[config.mk]
export PLATFORM = asap7
export DESIGN_NAME = fpa_arbiter
export DESIGN_NICKNAME = d
export VERILOG_FILES = /design/src/rtl/fpa_arb_pkg.sv /design/src/rtl/fpa_arbiter_rr_pick.sv /design/src/rtl/fpa_arbiter.sv
export SDC_FILE = /design/constraint.sdc
export NUM_CORES = 1
export LEC_CHECK = 0
export BUFFER_PORTS_ARGS = -buffer_cell BUFx2_ASAP7_75t_R
export CAP_MARGIN = 10
export CORE_AREA = 0.8 0.8 15.9 16.1
export CORNER = BC
export DETAILED_ROUTE_END_ITERATION = 8
export DIE_AREA = 0 0 16.7 16.9
export GPL_TIMING_DRIVEN = 0
export PLACE_DENSITY_LB_ADDON = 0.2
export SLEW_MARGIN = 30
export SYNTH_ARGS = -nofsm -noshare
export SYNTH_HDL_FRONTEND = slang
export SYNTH_SLANG_ARGS = --single-unit
[constraint.sdc]
# times in ps, capacitances in fF
create_clock -name clk -period 272 [get_ports clk]
set_clock_uncertainty 5 [all_clocks]
set_input_delay 54.4 -clock clk [delete_from_list [all_inputs] [get_ports clk]]
set_output_delay 54.4 -clock clk [all_outputs]
set_load 5 [all_outputs]
[src/rtl/fpa_arb_pkg.sv]
// Shared types for the FPA arbiter: the operand word and the arbiter FSM states.
package fpa_arb_pkg;

    localparam int FP_W = 32;

    typedef logic [FP_W-1:0] fp32_t;

    typedef enum logic [1:0] {
        IDLE = 2'd0,
        EXEC = 2'd1,
        RESP = 2'd2
    } arb_state_t;

endpackage

[src/rtl/fpa_arbiter_rr_pick.sv]
// Combinational round-robin picker: the first asserted req at or after ptr wins,
// wrapping modulo NREQ.
module rr_pick #(
    parameter int NREQ = 4,
    parameter int ID_W = $clog2(NREQ)
) (
    input  logic [NREQ-1:0] req,
    input  logic [ID_W-1:0] ptr,
    output logic [NREQ-1:0] gnt,
    output logic [ID_W-1:0] idx,
    output logic            any
);

    logic [ID_W-1:0] w_cand;

    always_comb begin
        gnt    = '0;
        idx    = '0;
        any    = 1'b0;
        w_cand = '0;
        for (int k = 0; k < NREQ; k++) begin
            w_cand = ID_W'((int'(ptr) + k) % NREQ);
            if (!any && req[w_cand]) begin
                any         = 1'b1;
                gnt[w_cand] = 1'b1;
                idx         = w_cand;
            end
        end
    end

endmodule

[src/rtl/fpa_arbiter.sv]
// Round-robin arbiter sharing one external combinational FP32 adder among NREQ requesters.
// Optional macro FPA_ARB_OPCNT_EN adds op_count, a count of response handshakes.
module fpa_arbiter
    import fpa_arb_pkg::*;
#(
    parameter int  NREQ = 4,
    localparam int ID_W = $clog2(NREQ)
) (
    input  logic                 clk,
    input  logic                 rst_n,
    input  logic [NREQ-1:0]      req_valid,
    input  logic [NREQ*FP_W-1:0] req_a,
    input  logic [NREQ*FP_W-1:0] req_b,
    output logic [NREQ-1:0]      req_ready,
    output logic                 rsp_valid,
    input  logic                 rsp_ready,
    output fp32_t                rsp_sum,
    output logic [ID_W-1:0]      rsp_id,
    output fp32_t                fpa_a,
    output fp32_t                fpa_b,
    input  fp32_t                fpa_s
`ifdef FPA_ARB_OPCNT_EN
    ,
    output logic [31:0]          op_count
`endif
);

    arb_state_t      r_state;
    arb_state_t      w_nextState;
    logic [ID_W-1:0] r_ptr;
    logic [ID_W-1:0] r_idQ;

    logic [NREQ-1:0] w_gnt;
    logic [ID_W-1:0] w_idx;
    logic            w_any;
    logic            w_window;
    logic            w_accept;
    logic            w_rspHandshake;

    fp32_t w_opA [NREQ];
    fp32_t w_opB [NREQ];

    for (genvar g = 0; g < NREQ; g++) begin : g_unpack
        assign w_opA[g] = req_a[g*FP_W +: FP_W];
        assign w_opB[g] = req_b[g*FP_W +: FP_W];
    end

    rr_pick #(
        .NREQ (NREQ),
        .ID_W (ID_W)
    ) u_pick (
        .req  (req_valid),
        .ptr  (r_ptr),
        .gnt  (w_gnt),
        .idx  (w_idx),
        .any  (w_any)
    );

    // A new request may enter while idle, or in the same cycle the held result drains.
    always_comb begin
        rsp_valid      = (r_state == RESP);
        w_rspHandshake = rsp_valid && rsp_ready;
        w_window       = (r_state == IDLE) || w_rspHandshake;
        w_accept       = w_window && w_any;
        req_ready      = w_window ? w_gnt : '0;
        w_nextState    = r_state;
        case (r_state)
            IDLE: if (w_accept) w_nextState = EXEC;
            EXEC: w_nextState = RESP;
            RESP: begin
                if (w_accept)            w_nextState = EXEC;
                else if (w_rspHandshake) w_nextState = IDLE;
            end
            default: w_nextState = IDLE;
        endcase
    end

    always_ff @(posedge clk or negedge rst_n) begin
        if (!rst_n) r_state <= IDLE;
        else        r_state <= w_nextState;
    end

    always_ff @(posedge clk or negedge rst_n) begin
        if (!rst_n) begin
            r_ptr   <= '0;
            r_idQ   <= '0;
            fpa_a   <= '0;
            fpa_b   <= '0;
            rsp_sum <= '0;
            rsp_id  <= '0;
        end else begin
            if (w_accept) begin
                fpa_a <= w_opA[w_idx];
                fpa_b <= w_opB[w_idx];
                r_idQ <= w_idx;
                r_ptr <= (w_idx == ID_W'(NREQ-1)) ? '0 : w_idx + 1'b1;
            end
            // The adder settles during EXEC; its output is frozen here for the consumer.
            if (r_state == EXEC) begin
                rsp_sum <= fpa_s;
                rsp_id  <= r_idQ;
            end
        end
    end

`ifdef FPA_ARB_OPCNT_EN
    always_ff @(posedge clk or negedge rst_n) begin
        if (!rst_n)              op_count <= '0;
        else if (w_rspHandshake) op_count <= op_count + 32'd1;
    end
`endif

    a_gntOneHot: assert property (@(posedge clk) disable iff (!rst_n)
        $onehot0(req_ready));

    a_rspHold: assert property (@(posedge clk) disable iff (!rst_n)
        rsp_valid && !rsp_ready |=> rsp_valid && $stable(rsp_sum) && $stable(rsp_id));

endmodule
==> results.cfg <==
[detailed_routing]
postRouteWirelength_um = 3800
num_vias = 11900
drt_first_iter_violations = 407
drtPass1Iterations = 4
ant_nets = 0
drc = 0
wl_per_cell_um = 2.49
viasPerCell = 7.78

[floorplan]
coreArea_um2 = 228
die_w_um = 16.7
ios = 398
start_util = 0.494
dieHeight_um = 16.9
rows = 56
dieArea_um2 = 282

[layout]
diodes = 0
multi_input_area_um2 = 58.2
seqCellArea_um2 = 39.4
area_growth_pct = 36.4
fill_cells = 1336
nets = 1705
design_area_um2 = 153
utilization = 0.674
drive_above_1_share = 0.575

[cts]
cts_tree = done
clkSinkCount = 104
cts_buffers = 9
clk_latency_ps = 52
path_clk_slew_ps = 27
cts_root_buf = BUFx4
cts_buffer_depth = 2
htreeDepth = 3

[power_and_ir_drop]
p_per_area_nw_per_um2 = 33600
p_leak_nw = 78.3
ir_worst_vdd_mv = 10.8

[logic_synthesis]
synth_top_area_share = 0.350
synth-seq-cells = 104
yosysSeqAreaShare = 0.350
ys.flop_type = DFFASRHQNx1
syn_inst = 891
synthTopCellsByArea = DFFASRHQNx1 35%, OA211x2 27%, AO21x1 13%
synth_area_per_cell_um2 = 0.126
syn_area_um2 = 112
synth_most_common_cell = OA211x2
yosys.area.top_type = DFFASRHQNx1
synth_warnings = 1
synthTopCellsByCount = 258 x OA211x2, 168 x AO21x1, 104 x DFFASRHQNx1, 104 x INVx1, 83 x BUFx2
synth.distinct_cells = 24
synthArstFlopShare = 1.00

[timing]
post-route-period-util = 0.978
max-slew-margin-rel = 0.665
hold_viol_final = 0
clock.fmax_mhz = 3760
finalHoldWorstSlack_ps = 8.55
worst_pin_slew_ps = 107
slew_viol_final = 0
rsz0062_at_grt = yes
finalSetupViolCount = 0
period_needed_ps = 266

[placement]
port_buffers = 395
placed_cell_area_um2 = 150
gp_congestion = 0.599
post-dp-hpwl_um = 2940

[flow_run]
maxCapViolCount = 0

[grt]
gr-total-overflow = 0
grt_pass1_vias = 10700
grt_first_pass_wirelength_um = 5630
grt_max_degree = 40
track_usage = 0.157

[run_status]
status = finished clean

[worst_setup_path]
cp.arrival_ps = 207
path_class = reg2out
cp_max_fo = 7
startpoint_type = flip-flop
worstPathRequired_ps = 213
end_kind = output pin

[min_path]
hold_path_class = in2async
[sequential cells by signal (all words and copies together), names as in the netlist]
signal,count
r_idQ,2
rsp_sum,32
r_ptr,2
r_state,2
rsp_id,2
fpa_a,32
fpa_b,32
[final timing paths]
check / start / endpoint / slack [ps] / cells past startpoint
min in group clk: rsp_ready / r_state[1]$_DFFE_PN0P_ / 16 / 3
max: r_ptr[1]$_DFFE_PN0P_ / req_ready[0] / 6 / 7
max in group asynchronous: rst_n / rsp_sum[11]$_DFFE_PN0P_ / 154 / 4
max reg2reg: r_ptr[1]$_DFFE_PN0P_ / fpa_b[2]$_DFFE_PN0P_ / 12 / 8
min: rst_n / fpa_b[9]$_DFFE_PN0P_ / 9 / 2
min reg2reg: r_idQ[0]$_DFFE_PN0P_ / r_idQ[0]$_DFFE_PN0P_ / 36 / 1
[placed cells by master (no fill, tap or decap), drive strengths merged, types with 3 or more instances in the layout]
cell type and instances:
AND3 35, TIEHI 104, INV 109, OA21 8, DFFASRHQN 104, OA211 258, BUF 534, OR4 65
NOR2 3, CKINVDC 3, AO21 169, AO22 3, NAND2 9
[power breakdown]
group	leakage (nW)	switching, W	total (W)	internal (W)
combinational	64.3	0.00194	0.00367	0.00173
clock	1.50	0.000216	0.000355	0.000139
sequential	12.4	0.0000881	0.00113	0.00104
total	78.3	0.00224	0.00515	0.00291
[through the flow]
stage / setup TNS (ps) / setup slack [ps] / total power [W] / instances
final: 0 / 6.00 / 0.00515 / 1527
after floorplan: 0 / 50.0 / 0.00398 / 994
after CTS: 0 / 0.617 / 0.00509 / 1522
after global placement: 0 / 15.3 / 0.00470 / 1501
after global routing: -1.31 / -1.31 / 0.00531 / 1527
after detailed placement: 0 / 16.2 / 0.00472 / 1503
[cells by family after synthesis]
logic type	synth area share
buf+inv	0.132
flops	0.350
compound gates	0.418
simple gates	0.0988
other cells	0.000389
[per-layer routing]
layer  GRT usage  vias up  wire length (um)
M1             -     4263                 -
M2         0.361     6131              1210
M3         0.291     1220              1670
M4        0.0557      269               629
M5        0.0651        2               273
M6      0.000223        2                 0
M7       0.00183        -                 5
[critical path, stage by stage, from the launching register on]
cell,delay [ps]
DFFASRHQNx1,46
BUFx6f,18
INVx4,9
OA21x2,16
AO21x1,11
AO22x1,17
AND3x1,19
BUFx3,17
[area by class of cell]
class                   count  share of cell area
flip-flops and latches    104               0.257
well taps                 112              0.0213
inverters                 107              0.0314
tie cells                 104              0.0296
multi-input cells         561               0.379
plain buffers             118              0.0679
clock buffers              11             0.00865
repair buffers            405               0.197
clock inverters             5             0.00770
[what timing repair did]
action | in CTS | in global routing
setup endpoints to repair | 3 | 3
endpoints found under the hold margin | 1 | 0
hold buffers | 1 | 0
gates resized for setup | 9 | 9
setup buffers | 2 | 5
pin swaps | 1 | 0
Note: power is estimated with default switching activity, not from simulation.
